--- config.mk ---
export PLATFORM = asap7
export DESIGN_NAME = zfa_fli_index_matcher
export DESIGN_NICKNAME = d
export VERILOG_FILES = /design/src/rtl/zfa_pkg.sv /design/src/rtl/zfa_fp_unpack.sv /design/src/rtl/zfa_fli_index_matcher.sv
export SDC_FILE = /design/constraint.sdc
export NUM_CORES = 1
export LEC_CHECK = 0
export CORE_UTILIZATION = 60
export CORNER = BC
export DETAILED_ROUTE_END_ITERATION = 10
export DONT_BUFFER_PORTS = 1
export MAX_ROUTING_LAYER = M5
export PLACE_DENSITY_LB_ADDON = 0.15
export SYNTH_ARGS = -nofsm -noshare
export SYNTH_HDL_FRONTEND = slang
export SYNTH_SLANG_ARGS = --single-unit
--- constraint.sdc ---
# times in ps, capacitances in fF
create_clock -name clk_i -period 690 [get_ports clk_i]
set_input_delay 69 -clock clk_i [delete_from_list [all_inputs] [get_ports clk_i]]
set_output_delay 69 -clock clk_i [all_outputs]
set_load 1 [all_outputs]
--- src/rtl/zfa_pkg.sv ---
// Shared definitions for the Zfa FLI constant path: formats, field geometry,
// FLI table indices and the unpacked-operand record used by matcher and checker.
package zfa_pkg;

    typedef enum logic [1:0] {
        HALF   = 2'b00,
        SINGLE = 2'b01,
        DOUBLE = 2'b10,
        BF16   = 2'b11
    } fmt_e;

    localparam int H_EXP_W = 5;
    localparam int H_MAN_W = 10;
    localparam int H_BIAS  = 15;
    localparam int S_EXP_W = 8;
    localparam int S_MAN_W = 23;
    localparam int S_BIAS  = 127;
    localparam int D_EXP_W = 11;
    localparam int D_MAN_W = 52;
    localparam int D_BIAS  = 1023;
    localparam int B_EXP_W = 8;
    localparam int B_MAN_W = 7;
    localparam int B_BIAS  = 127;

    localparam logic [4:0] FLI_IDX_NEG_ONE  = 5'd0;
    localparam logic [4:0] FLI_IDX_MIN_NORM = 5'd1;
    localparam logic [4:0] FLI_IDX_QUARTER  = 5'd8;
    localparam logic [4:0] FLI_IDX_HALF     = 5'd12;
    localparam logic [4:0] FLI_IDX_ONE      = 5'd16;
    localparam logic [4:0] FLI_IDX_TWO      = 5'd20;
    localparam logic [4:0] FLI_IDX_INF      = 5'd30;
    localparam logic [4:0] FLI_IDX_CNAN     = 5'd31;

    // exp is the unbiased exponent in 12-bit two's complement
    typedef struct packed {
        logic        sign;
        logic [11:0] exp;
        logic [1:0]  m2;
        logic        tail_zero;
        logic        zero;
        logic        subnormal;
        logic        inf;
        logic        qnan_canonical;
        logic        min_normal;
        logic        illegal;
    } fp_unpacked_t;

endpackage

--- src/rtl/zfa_fp_unpack.sv ---
// Combinational operand unpack: format select, NaN-box check and classification.
// Mantissas are left-aligned into 52 bits so m2/tail are format independent.
module zfa_fp_unpack
    import zfa_pkg::*;
#(
    parameter int IN_WIDTH = 64
) (
    input  logic [IN_WIDTH-1:0] value_i,
    input  fmt_e                fmt_i,
    input  logic                nan_boxing_i,
    output fp_unpacked_t        op_o
);

    localparam bit DBL_OK = (IN_WIDTH == 64);

    logic [63:0] val64;
    logic        sign;
    logic [10:0] bexp;
    logic [10:0] emax;
    logic [11:0] bias;
    logic [51:0] man;
    logic        box_ok;
    logic        man_zero;
    logic        exp_ones;

    always_comb begin
        val64                 = '1;
        val64[IN_WIDTH-1:0]   = value_i;
        sign   = 1'b0;
        bexp   = '0;
        emax   = '1;
        bias   = '0;
        man    = '0;
        box_ok = 1'b1;
        case (fmt_i)
            HALF: begin
                box_ok = !nan_boxing_i || (&val64[63:16]);
                sign   = val64[15];
                bexp   = 11'(val64[14:10]);
                emax   = 11'((1 << H_EXP_W) - 1);
                bias   = 12'(H_BIAS);
                man    = {val64[9:0], 42'd0};
            end
            SINGLE: begin
                box_ok = !nan_boxing_i || (&val64[63:32]);
                sign   = val64[31];
                bexp   = 11'(val64[30:23]);
                emax   = 11'((1 << S_EXP_W) - 1);
                bias   = 12'(S_BIAS);
                man    = {val64[22:0], 29'd0};
            end
            DOUBLE: begin
                sign   = val64[63];
                bexp   = val64[62:52];
                emax   = 11'((1 << D_EXP_W) - 1);
                bias   = 12'(D_BIAS);
                man    = val64[51:0];
            end
            default: begin
                box_ok = !nan_boxing_i || (&val64[63:16]);
                sign   = val64[15];
                bexp   = 11'(val64[14:7]);
                emax   = 11'((1 << B_EXP_W) - 1);
                bias   = 12'(B_BIAS);
                man    = {val64[6:0], 45'd0};
            end
        endcase

        // A broken NaN box reads as the canonical quiet NaN of the format
        if (!box_ok) begin
            sign = 1'b0;
            bexp = emax;
            man  = {1'b1, 51'd0};
        end

        man_zero = (man == '0);
        exp_ones = (bexp == emax);

        op_o                = '0;
        op_o.sign           = sign;
        op_o.exp            = (bexp == '0) ? (12'd1 - bias) : ({1'b0, bexp} - bias);
        op_o.m2             = man[51:50];
        op_o.tail_zero      = (man[49:0] == '0);
        op_o.zero           = (bexp == '0) && man_zero;
        op_o.subnormal      = (bexp == '0) && !man_zero;
        op_o.inf            = exp_ones && man_zero;
        op_o.qnan_canonical = exp_ones && !sign && (man == {1'b1, 51'd0});
        op_o.min_normal     = (bexp == 11'd1) && man_zero;
        op_o.illegal        = (fmt_i == DOUBLE) && !DBL_OK;
    end

endmodule

--- src/rtl/zfa_fli_index_matcher.sv ---
// Two-stage valid/ready pipeline mapping an FP operand back to its Zfa FLI index.
// Stage 1 registers the unpacked operand, stage 2 registers the table lookup.
module zfa_fli_index_matcher
    import zfa_pkg::*;
#(
    parameter int IN_WIDTH = 64
) (
    input  logic                clk_i,
    input  logic                rst_i,
    input  logic                valid_i,
    output logic                ready_o,
    input  logic [IN_WIDTH-1:0] value_i,
    input  logic [1:0]          type_data_i,
    input  logic                nan_boxing_i,
    output logic                valid_o,
    input  logic                ready_i,
    output logic                match_o,
    output logic [4:0]          imm_sel_o
);

    fp_unpacked_t op_d;
    fp_unpacked_t s1_op_q;
    logic         s1_valid_q;
    logic         s2_valid_q;
    logic         s1_ready;
    logic         s2_ready;
    logic         match_d;
    logic         match_q;
    logic [4:0]   idx_d;
    logic [4:0]   idx_q;

    zfa_fp_unpack #(.IN_WIDTH(IN_WIDTH)) u_unpack (
        .value_i      (value_i),
        .fmt_i        (fmt_e'(type_data_i)),
        .nan_boxing_i (nan_boxing_i),
        .op_o         (op_d)
    );

    always_comb begin
        match_d = 1'b0;
        idx_d   = '0;
        if (!s1_op_q.illegal) begin
            if (s1_op_q.qnan_canonical) begin
                match_d = 1'b1;
                idx_d   = FLI_IDX_CNAN;
            end else if (s1_op_q.inf) begin
                match_d = !s1_op_q.sign;
                idx_d   = s1_op_q.sign ? 5'd0 : FLI_IDX_INF;
            end else if (s1_op_q.subnormal) begin
                // Only half reaches exponent -14 as a subnormal: 2^-16 and 2^-15
                if (!s1_op_q.sign && s1_op_q.tail_zero && (s1_op_q.exp == 12'(-14))
                    && (s1_op_q.m2 == 2'b01 || s1_op_q.m2 == 2'b10)) begin
                    match_d = 1'b1;
                    idx_d   = (s1_op_q.m2 == 2'b01) ? 5'd2 : 5'd3;
                end
            end else if (!s1_op_q.zero && s1_op_q.tail_zero) begin
                if (s1_op_q.min_normal) begin
                    match_d = !s1_op_q.sign;
                    idx_d   = s1_op_q.sign ? 5'd0 : FLI_IDX_MIN_NORM;
                end else if (s1_op_q.sign) begin
                    match_d = (s1_op_q.exp == 12'd0) && (s1_op_q.m2 == 2'b00);
                    idx_d   = FLI_IDX_NEG_ONE;
                end else begin
                    case (s1_op_q.exp)
                        12'd0: begin
                            match_d = 1'b1;
                            idx_d   = FLI_IDX_ONE + {3'd0, s1_op_q.m2};
                        end
                        12'(-1): begin
                            match_d = 1'b1;
                            idx_d   = FLI_IDX_HALF + {3'd0, s1_op_q.m2};
                        end
                        12'(-2): begin
                            match_d = 1'b1;
                            idx_d   = FLI_IDX_QUARTER + {3'd0, s1_op_q.m2};
                        end
                        12'd1: begin
                            match_d = (s1_op_q.m2 != 2'b11);
                            idx_d   = match_d ? (FLI_IDX_TWO + {3'd0, s1_op_q.m2}) : 5'd0;
                        end
                        default: begin
                            match_d = (s1_op_q.m2 == 2'b00);
                            case (s1_op_q.exp)
                                12'd2:    idx_d = 5'd23;
                                12'd3:    idx_d = 5'd24;
                                12'd4:    idx_d = 5'd25;
                                12'd7:    idx_d = 5'd26;
                                12'd8:    idx_d = 5'd27;
                                12'd15:   idx_d = 5'd28;
                                12'd16:   idx_d = 5'd29;
                                12'(-3):  idx_d = 5'd7;
                                12'(-4):  idx_d = 5'd6;
                                12'(-7):  idx_d = 5'd5;
                                12'(-8):  idx_d = 5'd4;
                                12'(-15): idx_d = 5'd3;
                                12'(-16): idx_d = 5'd2;
                                default:  match_d = 1'b0;
                            endcase
                            if (!match_d) begin
                                idx_d = '0;
                            end
                        end
                    endcase
                end
            end
        end
    end

    assign s2_ready = !s2_valid_q || ready_i;
    assign s1_ready = !s1_valid_q || s2_ready;

    always_ff @(posedge clk_i) begin
        if (rst_i) begin
            s1_valid_q <= 1'b0;
            s2_valid_q <= 1'b0;
            match_q    <= 1'b0;
            idx_q      <= '0;
        end else begin
            if (s1_ready) begin
                s1_valid_q <= valid_i;
            end
            if (s2_ready) begin
                s2_valid_q <= s1_valid_q;
            end
            if (s2_ready && s1_valid_q) begin
                match_q <= match_d;
                idx_q   <= idx_d;
            end
        end
    end

    always_ff @(posedge clk_i) begin
        if (s1_ready && valid_i) begin
            s1_op_q <= op_d;
        end
    end

    assign ready_o   = s1_ready;
    assign valid_o   = s2_valid_q;
    assign match_o   = match_q;
    assign imm_sel_o = idx_q;

endmodule

==> results of run 1 <==
[through the flow]
step / area, um^2 / std cells / utilization (%) / setup slack, ps
global route: 43.05 / 424 / 63.92 / 414.0
global placement: 41.79 / 416 / 62.03 / 380.2
finish: 43.05 / 424 / 63.92 / 413.3
detailed placement: 41.79 / 416 / 62.03 / 376.1
floorplan: 41.82 / 378 / - / 407.0
CTS: 43.05 / 424 / 63.92 / 422.6
[where the power goes]
part | switching [mW] | leakage [nW] | internal (mW) | total [mW]
Clock | 0.0241 | 1.13 | 0.0484 | 0.0725
Sequential | 0.00974 | 4.56 | 0.0726 | 0.0823
Combinational | 0.0279 | 21.3 | 0.0338 | 0.0617
[flip-flops by register name, summed over array words and instances, names as in the netlist]
signal,flops
imm_sel_o,5
valid_o,1
s1_op_q,21
match_o,1
s1_valid_q,1
[final cells by class]
| cell class | count | area (um^2) |
|---|---|---|
| clock buffers | 8 | 1.268 |
| fillers | 388 | 24.30 |
| inverters | 45 | 1.997 |
| multi-input cells | 282 | 29.58 |
| flip-flops and latches | 29 | 8.456 |
| well taps | 60 | 1.750 |
[cell families (layout without fill, tap and decap cells)]
logic type | Yosys count | count (layout) | share of synthesized area (%)
compound gates | 115 | 115 | 32.18
xor+xnor | 7 | 7 | 2.685
buf+inv | 67 | 53 | 9.031
flops | 29 | 29 | 20.22
simple gates | 160 | 160 | 35.88
[metal layers]
layer	share of wire (%)	vias up	track usage [%]
M2	36	1755	18.22
M6	0	0	-
M4	13	43	5.281
M3	46	236	19.54
M5	3.8	0	2.863
M1	-	1373	-
M7	0	-	-
[Yosys cell counts]
| cell type | n | share of area [%] |
|---|---|---|
| AO21x1 | 29 | 6.1 |
| AO32x1 | 8 | 2.2 |
| DFFHQNx1 | 29 | 20 |
| INVx3 | 1 | 0.17 |
| OR2x2 | 9 | 1.9 |
| XNOR2x2 | 3 | 1.2 |
| INVx1 | 44 | 4.6 |
| AOI21x1 | 6 | 1.7 |
| AOI22x1 | 3 | 1.0 |
| AO31x2 | 1 | 0.56 |
| AND3x1 | 18 | 3.8 |
| NOR2x1 | 8 | 1.7 |
| BUFx6f | 2 | 0.70 |
| AOI221x1 | 5 | 2.4 |
| OA211x2 | 24 | 6.7 |
| OAI22x1 | 1 | 0.35 |
| AND5x1 | 8 | 2.2 |
| OR5x1 | 8 | 2.2 |
| OA31x2 | 1 | 0.52 |
| AO22x1 | 1 | 0.31 |
| OR4x1 | 17 | 4.1 |
| OA22x2 | 1 | 0.35 |
| OAI21x1 | 7 | 2.0 |
| NAND2x1 | 31 | 6.5 |
| BUFx3 | 2 | 0.42 |
| AND4x1 | 15 | 3.7 |
| XOR2x2 | 4 | 1.5 |
| NAND3x1 | 1 | 0.38 |
| BUFx2 | 18 | 3.1 |
| AOI211x1 | 3 | 1.3 |
| AO221x1 | 4 | 1.4 |
| OA21x2 | 19 | 4.6 |
| AND2x2 | 29 | 6.1 |
| OR3x1 | 16 | 3.3 |
| OA33x2 | 1 | 0.35 |
| AO33x2 | 1 | 0.35 |
[cell usage in the layout (no fill, tap or decap), drive strengths merged, types with 4 or more instances in the layout]
cell type  netlist  final
AND5             8      8
OR4             17     17
AO21            29     29
NOR2             8      8
BUF             22      8
DFFHQN          29     29
AO221            4      4
OA211           24     24
AOI221           5      5
OAI21            7      7
AND2            29     29
AO32             8      8
INV             45     45
OR5              8      8
AND3            18     18
AND4            15     15
XOR2             4      4
OA21            19     19
AOI21            6      6
NAND2           31     31
OR3             16     16
OR2              9      9
[final timing paths]
path / start / end / slack [ps] / depth (start not counted)
setup reg to reg: s1_op_q[19]$_SDFFCE_PP1P_ / imm_sel_o[0]$_SDFFE_PP0P_ / 439 / 8
setup / recovery: type_data_i[1] / s1_op_q[2]$_DFFE_PP_ / 413 / 7
hold / removal: rst_i / s1_valid_q$_SDFFE_PP0P_ / 23 / 1
hold reg to reg: s1_op_q[6]$_DFFE_PP_ / s1_op_q[6]$_DFFE_PP_ / 37 / 1
==> run metrics, run 1 <==
status=complete, no violations; Placer Congestion=~0.74; Ports=between 70 and 80; first-pass GRT wire length=1371 um; vias in the first global route=between 3,000 and 4,000; GRT Util Overall=between 10% and 20%; Total Power=approximately 0.22 mW; worst path required time=between 700 and 800 ps; critical path type=in -> reg; die span in x=10.35 um; number of synthesized register bits=29; Slew HR=roughly 55%; endpoints failing hold=0; Hold Path Class=in -> reg; period utilization=approximately two fifths; critical path capture point type=register; 1st-iter DRT viols=85; mapped cell area=41.82 um^2; cell family with most CP delay=compound AO/OA/AOI/OAI gates; largest net degree at the start of global routing=40; CTS H-Tree Depth=2; GRT overflow=0; hold-fix buffers at CTS=0; Clock Path Buffers=2; peak supply drop=0.9815 mV; drt total wl=861 um; pwr/cell area=a little over 5000 mW/mm^2; post-CTS resize count=0; DRT Pass-1 Iters=4; Clock Latency Late Sink=37 ps; Via Count=3,407; layout cell share with drive strength beyond 1=28.02%; Pleak=between 20 and 30 nW; Yosys cell types=36; post-DP HPWL=708.1 um; Slew Viols, Final=0; diodes inserted=0; Area growth syn-to-layout=2.965%; fmax=about 3600 MHz; Syn Area/Cell=0.1106 um^2; Num CTS Buffers=5; Setup Skew=around 2.8 ps; Setup Fix Bufs, Post-CTS=0; setup tns final=0 ps; hold slack=around 23 ps; Clock Sinks=29; Clock Pin Slew Worst Setup and Hold Paths=around 23 ps; starting density of the core=roughly 62%; CTS tree=built; FP Rows=30; M4 routed WL=115 um; Max-Cap Viols=0; die area=approximately 110 um^2; Slew @ Worst Pin=about 140 ps; slowest CP cell=OA211x2; die height=~10 um; sequential area share after synthesis=slightly above 20%; M2 WL=approximately 310 um; Yosys Warn Count=1; CORE AREA=between 60 and 70 um^2; WL per Instance=2.031 um; antenna-violating nets left=0; WP data arrival=301 ps; fin crit period=276.7 ps; RSZ-0062 raised after global routing=no; Post-Syn Instances=about 380; syn nets=about 450; Vias/cell=8.035; DRC Markers=0; final net count=roughly 430; Critical Path, Cell by Cell=INVx1, AO32x1, AO31x2, OA211x2, AO221x1, OR4x1, OAI22x1; slowest stage delay, CP=45 ps; Setup-failing EPs final=0; Bufs and invs on worst path=1; IO Port Bufs=0; Root Buffer=BUFx2; M3 Wirelength=400 um; Setup crit start kind=input pin; worst-path maximum fanout=39
Note: power is estimated with default switching activity, not from simulation.
==> inputs of run 2 (changes only) <==
clock period = 260 ps   (was 690 ps; I/O delays follow)
==> run 2 against run 1 <==
Compared with the run above: setup slack worse by 390 ps; die area stayed put; core utilization is 2.0 points higher; global-route usage is 0.67 points higher; clock skew is 0.45 ps higher; routed wire length is 5.7% higher; sequential power grew to 2.6 times the previous value; combinational power grew to 2.9 times the previous value; critical endpoint is now imm_sel_o[0]$_SDFFE_PP0P_; highest routed layer unchanged.
==> run metrics, run 2 (same netlist as run 1, synthesis figures left out) <==
WP data arrival=271 ps (-31 ps); CP startpoint=s1_op_q[17]$_DFFE_PP_; CP dominant cell by count=AO21x1; Hold Startpoint=rst_i; slowest CP cell=DFFHQNx1; GRT overflow=0 (unchanged); slowest stage delay, CP=46 ps (about the same); GRT Util Overall=12.94% (+0.67 points); diodes inserted=0 (unchanged); DRT Pass-1 Iters=6 (+2); Area growth syn-to-layout=6.208%; die height=10.35 um (unchanged); Clock Path Buffers=2 (unchanged); peak supply drop=2.673 mV (+170%); IO Port Bufs=0 (unchanged); Setup crit start kind=register; CTS tree=built; layout cell share with drive strength beyond 1=30.87% (+2.8 points); Core Util, Final=65.93% (+2.0 points); RSZ-0062 raised after global routing=no; 1st-iter DRT viols=54 (-36%); # fillers=377 (-2.8%); worst-path maximum fanout=7 (-82%); RR Startpoint=s1_op_q[17]$_DFFE_PP_; post-DP HPWL=742.1 um (+4.8%); Critical Path, Cell by Cell=AND5x1, AND3x1, AO32x1, OA31x2, AO21x1, AO21x1, AO21x1, OA211x2; commonest non-fill, non-tap cell in the layout=INVx1; final net count=449 (+3.5%); CTS H-Tree Depth=2 (unchanged); Largest register FFs=21 (unchanged); Most flops, register=s1_op_q; Setup Skew=3.259 ps (+0.4528 ps); FP Rows=30 (unchanged); Via Count=3,574 (+4.9%); critical path type=reg -> reg; Root Buffer=BUFx2; Total Power=0.5876 mW (+170%); Slew HR=78.51% (+23 points); setup tns final=0 ps (unchanged); status=complete, no violations; Num CTS Buffers=5 (unchanged); Clock Sinks=29 (unchanged); DP Area=42.78 um^2 (+2.4%); first-pass GRT wire length=1440 um (+5.0%); worst path required time=291 ps (-424 ps); hold slack=1.349 ps (-21.21 ps); post-CTS resize count=0 (unchanged); largest net degree at the start of global routing=40 (unchanged); vias in the first global route=3,298 (+2.9%); Slew @ Worst Pin=68.78 ps (-74.66 ps); CORE AREA=67.36 um^2 (unchanged); Max-Cap Viols=0 (unchanged); most frequent cells in the layout=INVx1, NAND2x1, AND2x2, AO21x1, DFFHQNx1; Design Area, Final=44.41 um^2 (+3.1%); die span in x=10.35 um (unchanged); Clock Pin Slew Worst Setup and Hold Paths=24 ps (about the same); Setup-failing EPs final=0 (unchanged); antenna-violating nets left=0 (unchanged); critical path capture point type=register; starting density of the core=62.08% (unchanged); Ports=79 (unchanged); fin crit period=around 240 ps; pwr/cell area=13,230 mW/mm^2 (+160%); die area=107.1 um^2 (unchanged); Vias/cell=8.141 (+1.3%); drt total wl=910 um (+5.7%); Hold Path Class=in -> reg; Slew Viols, Final=0 (unchanged); Clock Latency Late Sink=37 ps (about the same); period utilization=just over 90%; WL per Instance=2.073 um (+2.1%); Pleak=28.14 nW (+4.2%); Placer Congestion=0.7575 (+2.0%); fmax=~4200 MHz; endpoints failing hold=0 (unchanged); DRC Markers=0 (unchanged)
-- run 2: final timing paths --
path,end,slack (ps),cells after the start
max,imm_sel_o[0]$_SDFFE_PP0P_,20,8
min,imm_sel_o[4]$_SDFFE_PP0P_,1,2
max reg2reg,imm_sel_o[0]$_SDFFE_PP0P_,20,8
min reg2reg,s1_op_q[6]$_DFFE_PP_,38,1
-- run 2: metrics by stage --
step / setup WS (ps) / std cells
detailed placement: 9.701 / 426
finish: 20.09 / 439
global route: 14.67 / 439
CTS: 20.78 / 438
global placement: 10.31 / 426
floorplan: 19.95 / 378
-- run 2: timing repair --
action,CTS,global route
setup endpoints to repair,0,0
hold endpoints to repair,8,1
setup buffers,0,0
hold buffers,4,1
-- run 2: cell type report --
cell class | count | area [um^2] | area share, %
clock buffer | 8 | 1.268 | 2.856
inverter | 45 | 1.997 | 4.498
sequential | 29 | 8.456 | 19.04
multi-input combinational | 282 | 29.58 | 66.61
tap | 60 | 1.750 | 3.940
timing repair buffer | 15 | 1.356 | 3.053
-- run 2: report_power, final --
part           leakage [nW]  internal [mW]  switching [mW]  total [mW]
clock network          1.13          0.128          0.0646       0.193
registers              4.56          0.193          0.0234       0.216
logic                  22.5         0.0980          0.0806       0.179
-- run 2: worst max-delay path: cells and delay by family, from the launching register on --
family / cells / cell delay (ps)
and+or+nand+nor: 2 / 69
AOI/OAI and AO/OA: 6 / 118
DFF: 1 / 46
-- run 2: layer usage --
layer	GRT usage (%)	wire length, um	up-vias
M6	-	0	0
M5	3.056	28	0
M7	-	0	-
M3	20.34	440	267
M2	20.06	317	1870
M4	4.946	124	34
M1	-	-	1403
